### src/rtl/pong_ball_ctrl_if.sv
// Ball-controller signal bundle: paddle/serve/strobe inputs and ball/score outputs.
interface pong_ball_ctrl_if;
    logic       strobe_i;
    logic       serve_i;
    logic [9:0] lpad_y_i;
    logic [9:0] rpad_y_i;
    logic [9:0] ball_x_o;
    logic [9:0] ball_y_o;
    logic [3:0] score_l_o;
    logic [3:0] score_r_o;
    logic       hit_o;
    logic       miss_o;
    logic       game_over_o;

    modport slave (
        input  strobe_i, serve_i, lpad_y_i, rpad_y_i,
        output ball_x_o, ball_y_o, score_l_o, score_r_o, hit_o, miss_o, game_over_o
    );

    modport master (
        output strobe_i, serve_i, lpad_y_i, rpad_y_i,
        input  ball_x_o, ball_y_o, score_l_o, score_r_o, hit_o, miss_o, game_over_o
    );
endinterface

### src/rtl/pong_ball_ctrl.sv
// Pong ball-motion engine: moves the ball per strobe, bounces, detects misses, keeps score.
// Optional macro BALL_SPEEDUP_EN: paddle hits raise the speed up to MAX_SPEED, a miss restores SPEED.
module pong_ball_ctrl #(
    parameter int unsigned SCREEN_W   = 640,
    parameter int unsigned SCREEN_H   = 480,
    parameter int unsigned BALL_SIZE  = 8,
    parameter int unsigned PADDLE_W   = 8,
    parameter int unsigned PADDLE_H   = 64,
    parameter int unsigned PADDLE_X_L = 16,
    parameter int unsigned PADDLE_X_R = 616,
    parameter int unsigned SPEED      = 2,
    parameter int unsigned MAX_SPEED  = 6,
    parameter int unsigned HOLD_TICKS = 60,
    parameter int unsigned MAX_SCORE  = 9
) (
    input  logic              clk_i,
    input  logic              rst_i,
    pong_ball_ctrl_if.slave   bus
);
    localparam int unsigned CW    = 11;
    localparam int unsigned CX    = (SCREEN_W - BALL_SIZE) / 2;
    localparam int unsigned CY    = (SCREEN_H - BALL_SIZE) / 2;
    localparam int unsigned XMAX  = SCREEN_W - BALL_SIZE;
    localparam int unsigned YMAX  = SCREEN_H - BALL_SIZE;
    localparam int unsigned FR    = PADDLE_X_R - BALL_SIZE;
    localparam int unsigned FL    = PADDLE_X_L + PADDLE_W;
    localparam int unsigned HW    = $clog2(HOLD_TICKS + 1);
    localparam int unsigned SPD_C = (MAX_SPEED > SPEED) ? MAX_SPEED : SPEED;
    localparam int unsigned SW    = $clog2(SPD_C + 1);

    typedef enum logic [1:0] {IDLE, MOVE, SCORED} state_e;

    state_e          state_q, state_d;
    logic [9:0]      x_q, x_d, y_q, y_d;
    logic            dir_x_q, dir_x_d;   // 1 = right
    logic            dir_y_q, dir_y_d;   // 1 = down
    logic [3:0]      score_l_q, score_l_d, score_r_q, score_r_d;
    logic            hit_q, hit_d, miss_q, miss_d, go_q, go_d;
    logic [HW-1:0]   hold_q, hold_d;
    logic [SW-1:0]   spd;

    logic [CW-1:0]   xw, yw, s, lpw, rpw;
    logic            l_ovl, r_ovl;

    assign xw  = CW'(x_q);
    assign yw  = CW'(y_q);
    assign s   = CW'(spd);
    assign lpw = CW'(bus.lpad_y_i);
    assign rpw = CW'(bus.rpad_y_i);

    // Overlap uses the pre-update y so both axes see the same ball snapshot.
    assign l_ovl = (yw + CW'(BALL_SIZE) > lpw) && (yw < lpw + CW'(PADDLE_H));
    assign r_ovl = (yw + CW'(BALL_SIZE) > rpw) && (yw < rpw + CW'(PADDLE_H));

    always_comb begin
        state_d   = state_q;
        x_d       = x_q;
        y_d       = y_q;
        dir_x_d   = dir_x_q;
        dir_y_d   = dir_y_q;
        score_l_d = score_l_q;
        score_r_d = score_r_q;
        hold_d    = hold_q;
        hit_d     = 1'b0;
        miss_d    = 1'b0;

        case (state_q)
            IDLE: begin
                x_d = 10'(CX);
                y_d = 10'(CY);
                if (bus.serve_i && !go_q) state_d = MOVE;
            end
            MOVE: begin
                if (bus.strobe_i) begin
                    if (dir_y_q) begin
                        if (yw + s >= CW'(YMAX)) begin
                            y_d     = 10'(YMAX);
                            dir_y_d = 1'b0;
                        end else y_d = 10'(yw + s);
                    end else begin
                        if (yw <= s) begin
                            y_d     = 10'd0;
                            dir_y_d = 1'b1;
                        end else y_d = 10'(yw - s);
                    end

                    if (dir_x_q) begin
                        if (xw <= CW'(FR) && xw + s >= CW'(FR) && r_ovl) begin
                            x_d     = 10'(FR);
                            dir_x_d = 1'b0;
                            hit_d   = 1'b1;
                        end else if (xw + s >= CW'(XMAX)) begin
                            x_d     = 10'(XMAX);
                            miss_d  = 1'b1;
                            dir_x_d = 1'b1;
                            state_d = SCORED;
                            if (score_l_q < 4'(MAX_SCORE)) score_l_d = score_l_q + 4'd1;
                        end else x_d = 10'(xw + s);
                    end else begin
                        if (xw >= CW'(FL) && xw - s <= CW'(FL) && l_ovl) begin
                            x_d     = 10'(FL);
                            dir_x_d = 1'b1;
                            hit_d   = 1'b1;
                        end else if (xw <= s) begin
                            x_d     = 10'd0;
                            miss_d  = 1'b1;
                            dir_x_d = 1'b0;
                            state_d = SCORED;
                            if (score_r_q < 4'(MAX_SCORE)) score_r_d = score_r_q + 4'd1;
                        end else x_d = 10'(xw - s);
                    end
                end
            end
            SCORED: begin
                if (bus.strobe_i) begin
                    if (hold_q == HW'(HOLD_TICKS - 1)) begin
                        hold_d  = '0;
                        x_d     = 10'(CX);
                        y_d     = 10'(CY);
                        state_d = IDLE;
                    end else hold_d = hold_q + HW'(1);
                end
            end
            default: state_d = IDLE;
        endcase

        go_d = go_q || (score_l_d == 4'(MAX_SCORE)) || (score_r_d == 4'(MAX_SCORE));
    end

    always_ff @(posedge clk_i or posedge rst_i) begin
        if (rst_i) begin
            state_q   <= IDLE;
            x_q       <= 10'(CX);
            y_q       <= 10'(CY);
            dir_x_q   <= 1'b1;
            dir_y_q   <= 1'b1;
            score_l_q <= '0;
            score_r_q <= '0;
            hold_q    <= '0;
            hit_q     <= 1'b0;
            miss_q    <= 1'b0;
            go_q      <= 1'b0;
        end else begin
            state_q   <= state_d;
            x_q       <= x_d;
            y_q       <= y_d;
            dir_x_q   <= dir_x_d;
            dir_y_q   <= dir_y_d;
            score_l_q <= score_l_d;
            score_r_q <= score_r_d;
            hold_q    <= hold_d;
            hit_q     <= hit_d;
            miss_q    <= miss_d;
            go_q      <= go_d;
        end
    end

`ifdef BALL_SPEEDUP_EN
    logic [SW-1:0] spd_q, spd_d;

    always_comb begin
        spd_d = spd_q;
        if (hit_d)       spd_d = (spd_q >= SW'(MAX_SPEED)) ? SW'(MAX_SPEED) : spd_q + SW'(1);
        else if (miss_d) spd_d = SW'(SPEED);
    end

    always_ff @(posedge clk_i or posedge rst_i) begin
        if (rst_i) spd_q <= SW'(SPEED);
        else       spd_q <= spd_d;
    end

    assign spd = spd_q;
`else
    assign spd = SW'(SPEED);
`endif

    assign bus.ball_x_o    = x_q;
    assign bus.ball_y_o    = y_q;
    assign bus.score_l_o   = score_l_q;
    assign bus.score_r_o   = score_r_q;
    assign bus.hit_o       = hit_q;
    assign bus.miss_o      = miss_q;
    assign bus.game_over_o = go_q;
endmodule

### src/flat_wrapper.sv
// flat-port wrapper written by rule: the top's interface ports become plain ports
module pong_ball_ctrl_flat 
#(
    parameter int unsigned SCREEN_W   = 640,
    parameter int unsigned SCREEN_H   = 480,
    parameter int unsigned BALL_SIZE  = 8,
    parameter int unsigned PADDLE_W   = 8,
    parameter int unsigned PADDLE_H   = 64,
    parameter int unsigned PADDLE_X_L = 16,
    parameter int unsigned PADDLE_X_R = 616,
    parameter int unsigned SPEED      = 2,
    parameter int unsigned MAX_SPEED  = 6,
    parameter int unsigned HOLD_TICKS = 60,
    parameter int unsigned MAX_SCORE  = 9
)
  (clk_i, rst_i, bus_strobe_i, bus_serve_i, bus_lpad_y_i, bus_rpad_y_i, bus_ball_x_o, bus_ball_y_o, bus_score_l_o, bus_score_r_o, bus_hit_o, bus_miss_o, bus_game_over_o);
  pong_ball_ctrl_if bus_i ();
  input  logic clk_i;
  input  logic rst_i;
  input wire logic [$bits(bus_i.strobe_i)-1:0] bus_strobe_i;
  input wire logic [$bits(bus_i.serve_i)-1:0] bus_serve_i;
  input wire logic [$bits(bus_i.lpad_y_i)-1:0] bus_lpad_y_i;
  input wire logic [$bits(bus_i.rpad_y_i)-1:0] bus_rpad_y_i;
  output wire logic [$bits(bus_i.ball_x_o)-1:0] bus_ball_x_o;
  output wire logic [$bits(bus_i.ball_y_o)-1:0] bus_ball_y_o;
  output wire logic [$bits(bus_i.score_l_o)-1:0] bus_score_l_o;
  output wire logic [$bits(bus_i.score_r_o)-1:0] bus_score_r_o;
  output wire logic [$bits(bus_i.hit_o)-1:0] bus_hit_o;
  output wire logic [$bits(bus_i.miss_o)-1:0] bus_miss_o;
  output wire logic [$bits(bus_i.game_over_o)-1:0] bus_game_over_o;
  assign bus_i.strobe_i = bus_strobe_i;
  assign bus_i.serve_i = bus_serve_i;
  assign bus_i.lpad_y_i = bus_lpad_y_i;
  assign bus_i.rpad_y_i = bus_rpad_y_i;
  assign bus_ball_x_o = bus_i.ball_x_o;
  assign bus_ball_y_o = bus_i.ball_y_o;
  assign bus_score_l_o = bus_i.score_l_o;
  assign bus_score_r_o = bus_i.score_r_o;
  assign bus_hit_o = bus_i.hit_o;
  assign bus_miss_o = bus_i.miss_o;
  assign bus_game_over_o = bus_i.game_over_o;
  pong_ball_ctrl #(.SCREEN_W(SCREEN_W), .SCREEN_H(SCREEN_H), .BALL_SIZE(BALL_SIZE), .PADDLE_W(PADDLE_W), .PADDLE_H(PADDLE_H), .PADDLE_X_L(PADDLE_X_L), .PADDLE_X_R(PADDLE_X_R), .SPEED(SPEED), .MAX_SPEED(MAX_SPEED), .HOLD_TICKS(HOLD_TICKS), .MAX_SCORE(MAX_SCORE)) u_core (.clk_i(clk_i), .rst_i(rst_i), .bus(bus_i));
endmodule
### config.mk
export PLATFORM = asap7
export DESIGN_NAME = pong_ball_ctrl_flat
export DESIGN_NICKNAME = d
export VERILOG_FILES = /design/src/rtl/pong_ball_ctrl_if.sv /design/src/rtl/pong_ball_ctrl.sv /design/src/flat_wrapper.sv
export SDC_FILE = /design/constraint.sdc
export NUM_CORES = 1
export LEC_CHECK = 0
export BUFFER_PORTS_ARGS = -buffer_cell BUFx2_ASAP7_75t_R
export CAP_MARGIN = 0
export CORE_ASPECT_RATIO = 0.75
export CORE_MARGIN = 1.5
export CORE_UTILIZATION = 35
export CORNER = WC
export CTS_CLUSTER_DIAMETER = 5
export CTS_CLUSTER_SIZE = 14
export DETAILED_ROUTE_END_ITERATION = 10
export GPL_TIMING_DRIVEN = 0
export PLACE_DENSITY_LB_ADDON = 0.08
export SYNTH_ARGS = -nofsm -noshare
export SYNTH_HDL_FRONTEND = slang
export SYNTH_SLANG_ARGS = --single-unit
### constraint.sdc
# times in ps, capacitances in fF
create_clock -name clk_i -period 640 [get_ports clk_i]
set_clock_uncertainty 10 [all_clocks]
set_input_delay 128 -clock clk_i [delete_from_list [all_inputs] [get_ports clk_i]]
set_output_delay 128 -clock clk_i [all_outputs]
set_load 1 [all_outputs]
# Yosys cells after proc, flatten, opt, wreduce, memory -nomap -nowiden
# Index checks and enable logic that the tools add are counted.
classes:
  eq_ne: 13
  bitwise: 0
  mux: 56
  n_div: 0
  n_reduce_logical: 16
  n_shift: 0
  magnitude_cmp: 14
  add_sub_neg: 10
  mul: 0
ops:
  columns: ["cell", "count"]
  rows:
  - ["10-bit two-way mux", 14]
  - ["10-bit one-hot mux with 3 select lines", 2]
  - ["4-bit two-way mux", 12]
  - ["10-bit by 2-bit adder with 11-bit output (second input constant)", 2]
  - ["10-bit by 7-bit adder with 11-bit output (second input constant)", 2]
  - ["11-bit by 10-bit >= comparator with 1-bit output (second input constant)", 2]
  - ["11-bit by 10-bit greater-than comparator with 1-bit output", 2]
  - ["10-bit by 11-bit less-than comparator with 1-bit output", 2]
  - ["10-bit by 2-bit <= comparator with 1-bit output (second input constant)", 2]
  - ["2-bit two-way mux", 9]
  - ["1-bit two-way mux", 17]
  - ["10-bit by 4-bit adder with 11-bit output (second input constant)", 1]
  - ["11-bit by 9-bit >= comparator with 1-bit output (second input constant)", 1]
  - ["11-bit by 5-bit <= comparator with 1-bit output (second input constant)", 1]
  - ["10-bit by 2-bit subtractor with 11-bit output (second input constant)", 1]
  - ["10-bit by 5-bit >= comparator with 1-bit output (second input constant)", 1]
  - ["10-bit <= comparator (second input constant)", 1]
  - ["10-bit by 2-bit subtractor with 10-bit output (second input constant)", 1]
  - ["4-bit by 1-bit adder with 4-bit output (second input constant)", 2]
  - ["4-bit == test (second input constant)", 2]
  - ["4-bit less-than comparator (second input constant)", 2]
  - ["8-bit AND reduction", 1]
  - ["1-bit logical AND", 7]
  - ["6-bit by 1-bit adder with 6-bit output (second input constant)", 1]
  - ["16 further kinds", 21]
word_totals:
  elab_cells: 120
  latchBits: 0
  memories: 0
  romBits: 0
  mem_bits_rw: 0
  inputBits: 24
  register_bits: 41
  out_inout_bits: 31

# Longest topological paths before layout
# Gate-level depths: netlist (run 1).
depth:
  word_depth: 11
  depth_mapped: 12
  depth_no_buf: 9

# Least setup slack after synthesis (run 1)
# Ideal clock, no wire load.
synth_timing:
  kind: "register to register"
  startpoint: "reg u_core.y_q[7] (netlist: u_core.bus.ball_y_o[7])"
  endpoint: "reg u_core.x_q[2] (netlist: u_core.bus.ball_x_o[2])"
  t_required_ps: 619.4
  synth_period_minus_slack_ps: 652.2
  arrival_ps: 631.6
  path_slack_ps: -12.2
  path_buffers: 3
  path_stages_with_launch: 13
  setup_ps: 10.6
  path_cell_list: "DFFASRHQNx1 > BUFx6f > OR5x1 > BUFx3 > NOR2x1 > FAx1 > OR3x1 > OR5x1 > AND3x1 > OA21x2 > AO21x1 > OA211x2 > BUFx6f"
synth_between:
  elab_chain_len: 8
  word_cells_on_any_way: 14
  classes_between: "add/sub: 1; order compare: 4; mux: 5; reduce/logical: 4"
synth_lines:
  columns: ["element", "line_no", "text"]
  rows:
  - ["start, declared", "pong_ball_ctrl.sv:34", "logic [9:0] x_q, x_d, y_q, y_d;"]
  - ["start signal, assigned", "pong_ball_ctrl.sv:134", "y_q <= 10'(CY);"]
  - ["start signal, assigned", "pong_ball_ctrl.sv:146", "y_q <= y_d;"]
  - ["10-bit by 4-bit adder with 11-bit output", "pong_ball_ctrl.sv:52, pong_ball_ctrl.sv:53", null]
  - ["11-bit by 10-bit greater-than comparator with 1-bit output (on tied branches)", "pong_ball_ctrl.sv:52, pong_ball_ctrl.sv:53", null]
  - ["1-bit logical AND (on tied branches)", "pong_ball_ctrl.sv:52, pong_ball_ctrl.sv:53", null]
  - ["1-bit logical AND (on tied branches)", "pong_ball_ctrl.sv:100, pong_ball_ctrl.sv:88", null]
  - ["10-bit two-way mux (on tied branches)", "pong_ball_ctrl.sv:100, pong_ball_ctrl.sv:88", null]
  - ["10-bit two-way mux *", "pong_ball_ctrl.sv:87", "if (dir_x_q) begin"]
  - ["10-bit two-way mux *", "pong_ball_ctrl.sv:74", "if (bus.strobe_i) begin"]
  - ["10-bit one-hot mux with 3 select lines *", "pong_ball_ctrl.sv:67", "case (state_q)"]
  - ["end signal, assigned", "pong_ball_ctrl.sv:133", "x_q <= 10'(CX);"]
  - ["end, declared", "pong_ball_ctrl.sv:34", null]
# Mark *: on every way between the ends. The rest lies on a longest branch, timed or not. The select of a mux whose other input is x is not followed.
# A chain may end at the register's enable or synchronous reset.

# Worst setup path in the final report (run 1)
layout_timing:
  startpoint: "reg u_core.y_q[3] (netlist: u_core.bus.ball_y_o[3])"
  endpoint: "reg u_core.x_q[2] (netlist: u_core.bus.ball_x_o[2])"
# The elaborated chain is that of the path after synthesis.

==> impl_results.md, run 1 <==
- Outcome: finished clean
- Ant diodes: 0
- MaxCap Viol Count: 0
- TritonCTS buffer count: 5
- Clock latency on the worst-skew pair: ~82 ps
- Syn. warnings: 1
- Initial Util: 0.356
- Layout cell share with drive strength beyond 1: 0.380
- Post-Syn Instances: just under 500
- DR WL/cell: 2.22 um
- Die height: around 14 um
- Setup TNS: 0 ps
- Fin crit period: approximately 620 ps
- Input/output buffers: 47
- Die W: 18.0 um
- Measured slew at the worst slew-check pin: 130 ps
- Fillers: between 900 and 1000
- Largest net degree at the start of global routing: 19
- I/O pins: 55
- Die area: ~260 um^2
- Critical path, cell by cell: BUFx3 > OR4x1 > XNOR2x2 > OA211x2 > AND5x1 > OR3x1 > AO221x1 > AO221x1 > OA211x2
- Drt drc: 0
- Lkg Pwr: 752 nW
- Final setup vio count: 0
- TritonCTS clock tree: built
- Post-synth ARST share: 1.00
- Power Density: about 5000 nW/um^2
- Critical setup path kind: register to register
- Drt pass-1 iters: 4
- Max FO, Critical Path: 10
- Worst Hold Class: input port to asynchronous set/reset pin
- Final wirelength: roughly 1500 um
- Global-route wire length before repair: 2340 um
- Post-synth top flop: DFFASRHQNx1
- Final Cell Area: ~70 um^2
- Routability cong.: around 0.56
- Hold-fix buffers at CTS: 0
- Part of the Yosys area used for sequential elements: 0.252
- Tot Pwr: roughly 0.34 mW
- DP Wirelength: roughly 1200 um
- Post-Syn Area: between 50 and 60 um^2
- Slew margin rel.: 0.593
- Final Hold Viols: 0
- Number of global-route vias before repair: ~4500
- Critical Path Start Type: register
- Total track usage: 0.0709
- Final nets: 618
- Period utilisation layout: 0.975
- Iter 0 DRT Violations: approximately 150
- FMAX: roughly 1600 MHz
- Sink Count: 39
- Vias post-DR: 4967
- Num rows: between 40 and 50
- Slew Limit Fails: 0
- Maximum clock insertion buffer count: 2
- CP endpoint kind: register
- M2 WL: 696 um
- Max incr delay on CP: about 110 ps
- Place WS: -33.0 ps
- Synth Area per Inst: around 0.12 um^2
- Core area: ~160 um^2
- M3 wire length: approximately 660 um
- Via density: 7.35
- Clock root buffer master: BUFx4
- Layout area overhead: 15.9%
- Top Layer Used: M5
- FF+latch count, synth: 39
- Setup ws final: approximately 16 ps
- Worst EP arrival: 687 ps
- Antenna-violating nets left: 0
- Count of cell types in the netlist: 40
- Cell Area, Placed: 66.8 um^2
- Slowest cell on crit path: DFFASRHQNx1
- DR WL M4: between 90 and 100 um
- CTS H-Tree Depth: 2
- RSZ-0062 raised after global routing: no
- Critical path data required time: just over 700 ps
- GRT overflow: 0
- Worst-path clk slew: around 37 ps
- VDD IR-drop max: 1.86 mV
[metal layers]
layer / GRT usage / vias up
M1: - / 1866
M3: 0.129 / 251
M2: 0.185 / 2808
M6: 0 / 0
M4: 0.0182 / 42
M5: 0.0140 / 0
M7: 0 / -
[worst max-delay path, delay by kind of cell (launching register included)]
family	cells	cell delay [ps]
flops	1	110
xor+xnor	1	53
buf+inv	1	55
simple gates	3	153
compound gates	4	230
[path summary, 6_finish.rpt]
check                                                      to  slack [ps]  cells past startpoint                          startpoint
setup reg to reg           u_core.bus.ball_x_o[2]$_DFFE_PP1P_          16                      9  u_core.bus.ball_y_o[3]$_DFFE_PP1P_
hold reg to reg             u_core.bus.score_l_o[3]$_DFF_PP0_          77                      1   u_core.bus.score_l_o[3]$_DFF_PP0_
max in group asynchronous  u_core.bus.ball_x_o[3]$_DFFE_PP1P_         453                      3                               rst_i
setup / recovery           u_core.bus.ball_x_o[2]$_DFFE_PP1P_          16                      9  u_core.bus.ball_y_o[3]$_DFFE_PP1P_
min in group clk_i          u_core.bus.score_l_o[3]$_DFF_PP0_          77                      1   u_core.bus.score_l_o[3]$_DFF_PP0_
hold / removal             u_core.bus.ball_y_o[1]$_DFFE_PP0P_          54                      2                               rst_i
[stage by stage]
step           hold slack (ps)  utilization  std cells
3_3_place_gp              77.4        0.403        658
4_1_cts                   52.7        0.413        675
2_1_floorplan             73.1            -        529
5_1_grt                   52.7        0.413        676
3_5_place_dp              77.3        0.405        660
6_report                  54.3        0.413        676
[registers in the layout, indices dropped and copies added (netlist names)]
name,cells
u_core.bus.ball_y_o,9
u_core.bus.hit_o,1
u_core.bus.miss_o,1
u_core.bus.score_l_o,4
u_core.bus.game_over_o,1
u_core.bus.ball_x_o,9
u_core.dir_x_q,1
u_core.dir_y_q,1
u_core.hold_q,6
u_core.bus.score_r_o,4
u_core.state_q,2
[cell usage after synthesis, types with 2 or more instances]
library cell	n	area, um^2
AND4x1	7	0.714
DFFASRHQNx1	39	14.8
AND3x1	26	2.27
AOI22x1	5	0.729
OA31x2	2	0.437
AOI221x1	2	0.408
AO21x1	57	4.99
OA211x2	11	1.28
OA21x2	20	2.04
BUFx6f	2	0.292
AO221x1	7	1.02
AND2x2	17	1.49
AO32x1	5	0.583
AOI211x1	2	0.350
OR2x2	21	1.84
NAND2x1	20	1.75
XNOR2x2	26	4.17
OR4x1	14	1.43
INVx1	61	2.67
OR3x1	24	2.10
OAI21x1	12	1.40
AO22x1	3	0.394
MAJx2	9	1.18
OR5x1	5	0.583
AND5x1	3	0.350
AOI21x1	10	1.17
AO222x2	2	0.350
BUFx3	2	0.175
XOR2x2	12	1.92
NAND3x1	3	0.481
NOR2x1	22	1.92
BUFx2	31	2.26
[power breakdown]
group          total, mW  switching (mW)  internal (mW)
registers         0.0714         0.00932         0.0620
logic              0.231           0.116          0.114
clock network     0.0375          0.0190         0.0185
[placed cells by master, fill, tap and decap left out, drive strengths merged, types with 2 or more instances in the layout]
cell and n:
XOR2 12, OA21 20, OR5 5, OR3 24, INV 61, DFFASRHQN 39, AOI211 2, TIEHI 39
AOI221 2, AO222 2, AO22 3, NAND2 20, AND3 26, OA31 2, NOR2 22, BUF 101
AOI22 5, OR4 14, AOI21 10, AO21 57, OA211 11, TIELO 2, NAND3 3, AO221 7
AND5 3, XNOR2 26, OAI21 12, AO32 5, AND4 7, MAJ 9, OR2 21, AND2 17
[cell type report]
cell class / count / area [um^2] / share of cell area
multi-input cells: 352 / 38.4 / 0.564
flip-flops and latches: 39 / 14.8 / 0.217
repair buffers: 60 / 4.64 / 0.0681
inverters: 61 / 2.68 / 0.0394
plain buffers: 33 / 2.52 / 0.0370
well taps: 82 / 2.39 / 0.0351
tie cells: 41 / 1.79 / 0.0263
clock buffers: 8 / 0.860 / 0.0126
[kinds of logic after synthesis]
logic type	share of synthesized area
flip-flops	0.252
buffers and inverters	0.0938
XOR/XNOR	0.104
other	0.00149
AO/OA/AOI/OAI	0.269
adder cells (fa/ha/maj)	0.0236
AND/OR/NAND/NOR	0.257
[what timing repair did]
action	in CTS	in global routing
gates resized for setup	0	2
pin swaps	8	5
endpoints found under the setup margin	4	6
setup buffers	8	3
(Power assumes the default switching activity.)
==> run 2, diff against run 1 <==
--- a/config.mk
+++ b/config.mk
@@ -15,6 +15,7 @@
 export CTS_CLUSTER_SIZE = 14
 export DETAILED_ROUTE_END_ITERATION = 10
 export GPL_TIMING_DRIVEN = 0
+export MAX_ROUTING_LAYER = M5
 export PLACE_DENSITY_LB_ADDON = 0.08
 export SYNTH_ARGS = -nofsm -noshare
 export SYNTH_HDL_FRONTEND = slang
==> run 2 against run 1 <==
Non-clock buffer count is the same; maximum frequency is essentially flat; largest power group unchanged; count of clock-buffer cells in the layout is the same; total power is essentially flat; die area is the same; global-route usage grew 2.1 points; first-iteration DRC count shrank 2.0%; wire length is essentially flat; sequential share of layout area is the same; critical path depth is the same; core utilization is the same; highest routed layer unchanged.
==> impl_results.md, run 2 (synthesis results as in run 1) <==
- Slew margin rel.: 0.595 (+0.00205)
- DR WL/cell: 2.22 um (about the same)
- Slew Limit Fails: 0 (unchanged)
- FMAX: 1600 MHz (about the same)
- Place WS: -33.0 ps (-0.0736 ps)
- Sink Count: 39 (unchanged)
- CP endpoint kind: register
- Final setup vio count: 0 (unchanged)
- Routability cong.: 0.605 (+8.8%)
- Via density: 7.29 (-0.79%)
- Area of the multi-input gates: 38.4 um^2 (unchanged)
- Lkg Pwr: 752 nW (unchanged)
- Max incr delay on CP: 110 ps (about the same)
- Outcome: finished clean
- Number of global-route vias before repair: 4502 (+0.089%)
- Final nets: 618 (unchanged)
- Critical setup path kind: register to register
- GRT overflow: 0 (unchanged)
- CTS H-Tree Depth: 2 (unchanged)
- Setup ws final: 15.7 ps (-0.463 ps)
- I/O pins: 55 (unchanged)
- R2r worst-path depth: 9 (unchanged)
- Measured slew at the worst slew-check pin: 130 ps (-0.655 ps)
- Tot Pwr: 0.340 mW (about the same)
- Seq. cell area: 14.8 um^2 (unchanged)
- R2r setup slk: 16 ps (about the same)
- Slowest cell on crit path: DFFASRHQNx1
- DP Wirelength: 1190 um (unchanged)
- Critical path, cell by cell: BUFx3 > OR4x1 > XNOR2x2 > OA211x2 > AND5x1 > OR3x1 > AO221x1 > AO221x1 > OA211x2
- Final wirelength: 1500 um (about the same)
- Period utilisation layout: 0.976 (about the same)
- DR WL M4: 102 um (+4.1%)
- Largest net degree at the start of global routing: 19 (unchanged)
- Max FO, Critical Path: 10 (unchanged)
- Antenna-violating nets left: 0 (unchanged)
- Worst-path clk slew: 37 ps (about the same)
- Core area: 165 um^2 (unchanged)
- Die area: 255 um^2 (unchanged)
- Initial Util: 0.356 (unchanged)
- MaxCap Viol Count: 0 (unchanged)
- Input/output buffers: 47 (unchanged)
- Total track usage: 0.0922 (+0.0213)
- Iter 0 DRT Violations: 145 (-2.0%)
- Clock latency on the worst-skew pair: 83 ps (about the same)
- Final Hold Viols: 0 (unchanged)
- Ant diodes: 0 (unchanged)
- Commonest non-fill, non-tap cell in the layout: BUFx2
- Die height: 14.2 um (unchanged)
- Num rows: 41 (unchanged)
- TritonCTS clock tree: built
- Power Density: 4990 nW/um^2 (about the same)
- Worst EP arrival: 688 ps (about the same)
- Critical Path Start Type: register
- TritonCTS buffer count: 5 (unchanged)
- Die W: 18.0 um (unchanged)
- FF-to-FF Start: u_core.bus.ball_y_o[3]$_DFFE_PP1P_
- RSZ-0062 raised after global routing: no
- M3 wire length: 658 um (-0.60%)
- Vias post-DR: 4928 (-0.79%)
- Hold-fix buffers at CTS: 0 (unchanged)
- Fin crit period: 624 ps (+0.463 ps)
- Worst Hold Class: input port to asynchronous set/reset pin
- Fillers: 911 (unchanged)
- Global-route wire length before repair: 2340 um (about the same)
- M2 WL: 690 um (-0.86%)
- Drt drc: 0 (unchanged)
- Drt pass-1 iters: 4 (unchanged)
- VDD IR-drop max: 1.86 mV (-0.20%)
- Commonest non-fill, non-tap cells in the layout: BUFx2, INVx1, AO21x1
- Critical path data required time: 704 ps (about the same)
- Layout cell share with drive strength beyond 1: 0.380 (unchanged)
- Maximum clock insertion buffer count: 2 (unchanged)
- Reg-to-reg critical path endpoint: u_core.bus.ball_x_o[2]$_DFFE_PP1P_
- Clock root buffer master: BUFx4
- Layout area overhead: 15.9% (unchanged)
## run 2: cell counts in the layout (fill, tap and decap cells not counted)
Identical to the previous run, type by type.
## run 2: area by class of cell
| type | instances | share of cell area |
|---|---|---|
| plain buffers | 33 | 0.0370 |
| clock buffers | 8 | 0.0126 |
| inverters | 61 | 0.0394 |
| multi-input cells | 352 | 0.564 |
| flip-flops and latches | 39 | 0.217 |
| well taps | 82 | 0.0351 |
| tie cells | 41 | 0.0263 |
| repair buffers | 60 | 0.0681 |
## run 2: worst max path at each step
stage / start / to / slack [ps]
floorplan: u_core.bus.ball_y_o[7]$_DFFE_PP1P_ / u_core.bus.ball_x_o[2]$_DFFE_PP1P_ / 0.2
global placement: u_core.bus.ball_y_o[6]$_DFFE_PP1P_ / u_core.bus.ball_x_o[2]$_DFFE_PP1P_ / -32
detailed placement: u_core.bus.ball_y_o[7]$_DFFE_PP1P_ / u_core.bus.ball_x_o[2]$_DFFE_PP1P_ / -33
CTS: u_core.bus.ball_y_o[7]$_DFFE_PP1P_ / u_core.bus.ball_x_o[2]$_DFFE_PP1P_ / -2
global route: u_core.bus.ball_y_o[3]$_DFFE_PP1P_ / u_core.bus.ball_x_o[2]$_DFFE_PP1P_ / 0.5
finish: u_core.bus.ball_y_o[3]$_DFFE_PP1P_ / u_core.bus.ball_x_o[2]$_DFFE_PP1P_ / 16
## run 2: through the flow
stage / hold WS, ps / util / TNS (ps) / std cells / instance area, um^2
floorplan: 73.1 / - / 0 / 529 / 60.6
global placement: 77.4 / 0.403 / -38.1 / 658 / 66.4
detailed placement: 77.3 / 0.405 / -39.5 / 660 / 66.8
CTS: 52.7 / 0.413 / -1.67 / 675 / 68.1
global route: 52.8 / 0.413 / 0 / 676 / 68.1
finish: 54.1 / 0.413 / 0 / 676 / 68.1
## run 2: layer usage
| layer | vias to the layer above | global-route usage | share of wire |
|---|---|---|---|
| M5 | 0 | 0.0150 | 0.033 |
| M7 | - | - | 0 |
| M4 | 42 | 0.0171 | 0.068 |
| M3 | 253 | 0.128 | 0.44 |
| M6 | 0 | - | 0 |
| M2 | 2767 | 0.185 | 0.46 |
| M1 | 1866 | - | - |
## run 2: what timing repair did
action,CTS,global route
pin swaps,8,5
endpoints found under the setup margin,4,6
setup buffers,8,3
gates resized for setup,0,2
## run 2: power by group
group	internal, mW	leakage [nW]	switching (mW)
sequential	0.0620	93.7	0.00935
clock	0.0185	14.4	0.0192
combinational	0.114	644	0.116
## run 2: worst max-delay path: cells and delay by family (launching register included)
family	cells	cell delay [ps]
AO/OA/AOI/OAI	4	230
XOR/XNOR	1	54
AND/OR/NAND/NOR	3	154
buffers and inverters	1	55
flip-flops	1	110
==> run 3, diff against run 2 <==
--- a/config.mk
+++ b/config.mk
@@ -8,7 +8,6 @@
 export BUFFER_PORTS_ARGS = -buffer_cell BUFx2_ASAP7_75t_R
 export CAP_MARGIN = 0
 export CORE_ASPECT_RATIO = 0.75
-export CORE_MARGIN = 1.5
 export CORE_UTILIZATION = 35
 export CORNER = WC
 export CTS_CLUSTER_DIAMETER = 5
==> constraint.sdc (replaced) <==
# times in ps, capacitances in fF
create_clock -name clk_i -period 670 [get_ports clk_i]
set_clock_uncertainty 10 [all_clocks]
set_input_delay 134 -clock clk_i [delete_from_list [all_inputs] [get_ports clk_i]]
set_output_delay 134 -clock clk_i [all_outputs]
set_load 1 [all_outputs]
==> run 3 against run 2 <==
Combinational power decreased by 4%; critical path type unchanged; largest power group unchanged; largest cell class unchanged; total power decreased by 5.7%; die area decreased by 12%; clock power decreased by 16%.
==> impl_results.md, run 3 (synthesis results as in run 1) <==
- CTS H-Tree Depth: 2 (unchanged)
- CP endpoint kind: register
- Antenna-violating nets left: 0 (unchanged)
- Lkg Pwr: 753 nW (+0.14%)
- Worst-path clk slew: 36 ps (-2 ps)
- Layout cell share with drive strength beyond 1: 0.379 (-0.00145)
- Layout Cells excl Fill: 673 (-0.44%)
- Setup TNS: 0 ps (unchanged)
- Vias post-DR: 4842 (-1.7%)
- Measured slew at the worst slew-check pin: 129 ps (-0.272 ps)
- DR WL M4: 123 um (+21%)
- Commonest non-fill, non-tap cells in the layout: BUFx2, INVx1, AO21x1
- Fin crit period: 646 ps (+22.1 ps)
- Final Hold Viols: 0 (unchanged)
- Drt pass-1 iters: 3 (-1)
- Placed Instances: 660 (unchanged)
- Period utilisation layout: 0.965 (-0.0106)
- Final nets: 615 (-0.49%)
- Slowest cell on crit path: DFFASRHQNx1
- Outcome: finished clean
- I/O pins: 55 (unchanged)
- Largest net degree at the start of global routing: 19 (unchanged)
- Fillers: 903 (-0.88%)
- Sink Count: 39 (unchanged)
- Input/output buffers: 47 (unchanged)
- Final setup vio count: 0 (unchanged)
- DR WL/cell: 2.12 um (-4.3%)
- Max FO, Critical Path: 4 (-6)
- Max incr delay on CP: 97 ps (-12 ps)
- Power Density: 4710 nW/um^2 (-5.6%)
- RSZ-0062 raised after global routing: no
- Ant diodes: 0 (unchanged)
- Core area: 165 um^2 (unchanged)
- VDD IR-drop max: 1.29 mV (-30%)
- Worst Hold Class: input port to asynchronous set/reset pin
- Clock latency on the worst-skew pair: 83 ps (about the same)
- Drt drc: 0 (unchanged)
- Commonest non-fill, non-tap cell in the layout: BUFx2
- Routability cong.: 0.633 (+4.6%)
- Cell mode on critical path: BUFx6f
- Initial Util: 0.356 (unchanged)
- Setup ws final: 23.5 ps (+7.87 ps)
- Final wirelength: 1430 um (-4.7%)
- Die area: 224 um^2 (-12%)
- Maximum clock insertion buffer count: 2 (unchanged)
- M3 wire length: 599 um (-9.0%)
- Num rows: 41 (unchanged)
- Total track usage: 0.101 (+0.00861)
- Die height: 13.2 um (-7.0%)
- Critical setup path kind: register to register
- Slew Limit Fails: 0 (unchanged)
- TritonCTS clock tree: built
- Hold-fix buffers at CTS: 0 (unchanged)
- Slew margin rel.: 0.596 (+0.000851)
- Via density: 7.19 (-1.3%)
- FMAX: 1550 MHz (-3.4%)
- Critical Path Start Type: register
- Clock root buffer master: BUFx4
- Global-route wire length before repair: 2250 um (-3.8%)
- TritonCTS buffer count: 5 (unchanged)
- MaxCap Viol Count: 0 (unchanged)
- Layout area overhead: 15.7%
- Crit path max-delay family: compound AO/OA/AOI/OAI gates
- Number of global-route vias before repair: 4343 (-3.5%)
- Worst EP arrival: 712 ps (+24 ps)
- Place WS: -26.3 ps (+6.74 ps)
- Iter 0 DRT Violations: 150 (+3.4%)
- DP Wirelength: 1140 um (-4.0%)
- M2 WL: 677 um (-1.9%)
- Critical path data required time: 736 ps (+32 ps)
- GRT overflow: 0 (unchanged)
- Die W: 17.0 um (-5.6%)
- Critical path, cell by cell: BUFx6f > OR5x1 > BUFx6f > BUFx3 > XNOR2x2 > AOI221x1 > AND5x1 > OR3x1 > AO221x2 > AO221x1 > OA211x2
- WP buf/inv: 3 (+2)
-- run 3: changes by cell type in the layout (fill, tap and decap cells not counted), sizes merged --
| cell | change |
|---|---|
| BUF | -5 |
| INV | +2 |
-- run 3: metrics by stage --
stage	total power [mW]	util	cell area [um^2]	hold slack [ps]
final	0.320	0.412	68.0	50.9
after global routing	0.335	0.412	68.0	47.9
after CTS	0.321	0.412	67.9	49.7
after detailed placement	0.287	0.405	66.7	76.1
after global placement	0.286	0.402	66.3	75.9
after floorplan	0.251	-	60.4	73.1
-- run 3: final cells by class --
class | count | area [um^2] | area share
multi-input cells | 352 | 38.4 | 0.566
flip-flops and latches | 39 | 14.8 | 0.218
repair buffers | 55 | 4.36 | 0.0641
plain buffers | 35 | 2.78 | 0.0410
inverters | 61 | 2.68 | 0.0395
well taps | 82 | 2.39 | 0.0352
tie cells | 41 | 1.79 | 0.0264
clock buffers | 6 | 0.583 | 0.00858
clock inverters | 2 | 0.146 | 0.00215
-- run 3: per-layer routing --
metal	part of all wire	track usage
M2	0.47	0.217
M3	0.42	0.132
M7	0	-
M4	0.086	0.0198
M5	0.019	0.0127
M6	0	-
-- run 3: report_power, final --
part	switching, mW	total [mW]	internal, mW
Combinational	0.110	0.221	0.110
Sequential	0.00859	0.0679	0.0592
Clock	0.0190	0.0317	0.0127
-- run 3: repair_timing --
action / 4_1_cts / 5_1_grt
resized for setup: 3 / 1
pin swaps: 6 / 3
setup buffers: 7 / 0
setup endpoints to repair: 2 / 2
-- run 3: worst paths after layout --
check                                                endpoint  depth (start not counted)  slack, ps                          startpoint
max in group asynchronous  u_core.bus.ball_x_o[4]$_DFFE_PP1P_                          3        491                               rst_i
setup reg to reg           u_core.bus.ball_x_o[2]$_DFFE_PP1P_                         11         24  u_core.bus.ball_y_o[6]$_DFFE_PP1P_
hold / removal             u_core.bus.ball_y_o[1]$_DFFE_PP0P_                          2         51                               rst_i
min in group clk_i          u_core.bus.score_l_o[3]$_DFF_PP0_                          1         76   u_core.bus.score_l_o[3]$_DFF_PP0_
setup / recovery           u_core.bus.ball_x_o[2]$_DFFE_PP1P_                         11         24  u_core.bus.ball_y_o[6]$_DFFE_PP1P_
hold reg to reg             u_core.bus.score_l_o[3]$_DFF_PP0_                          1         76   u_core.bus.score_l_o[3]$_DFF_PP0_
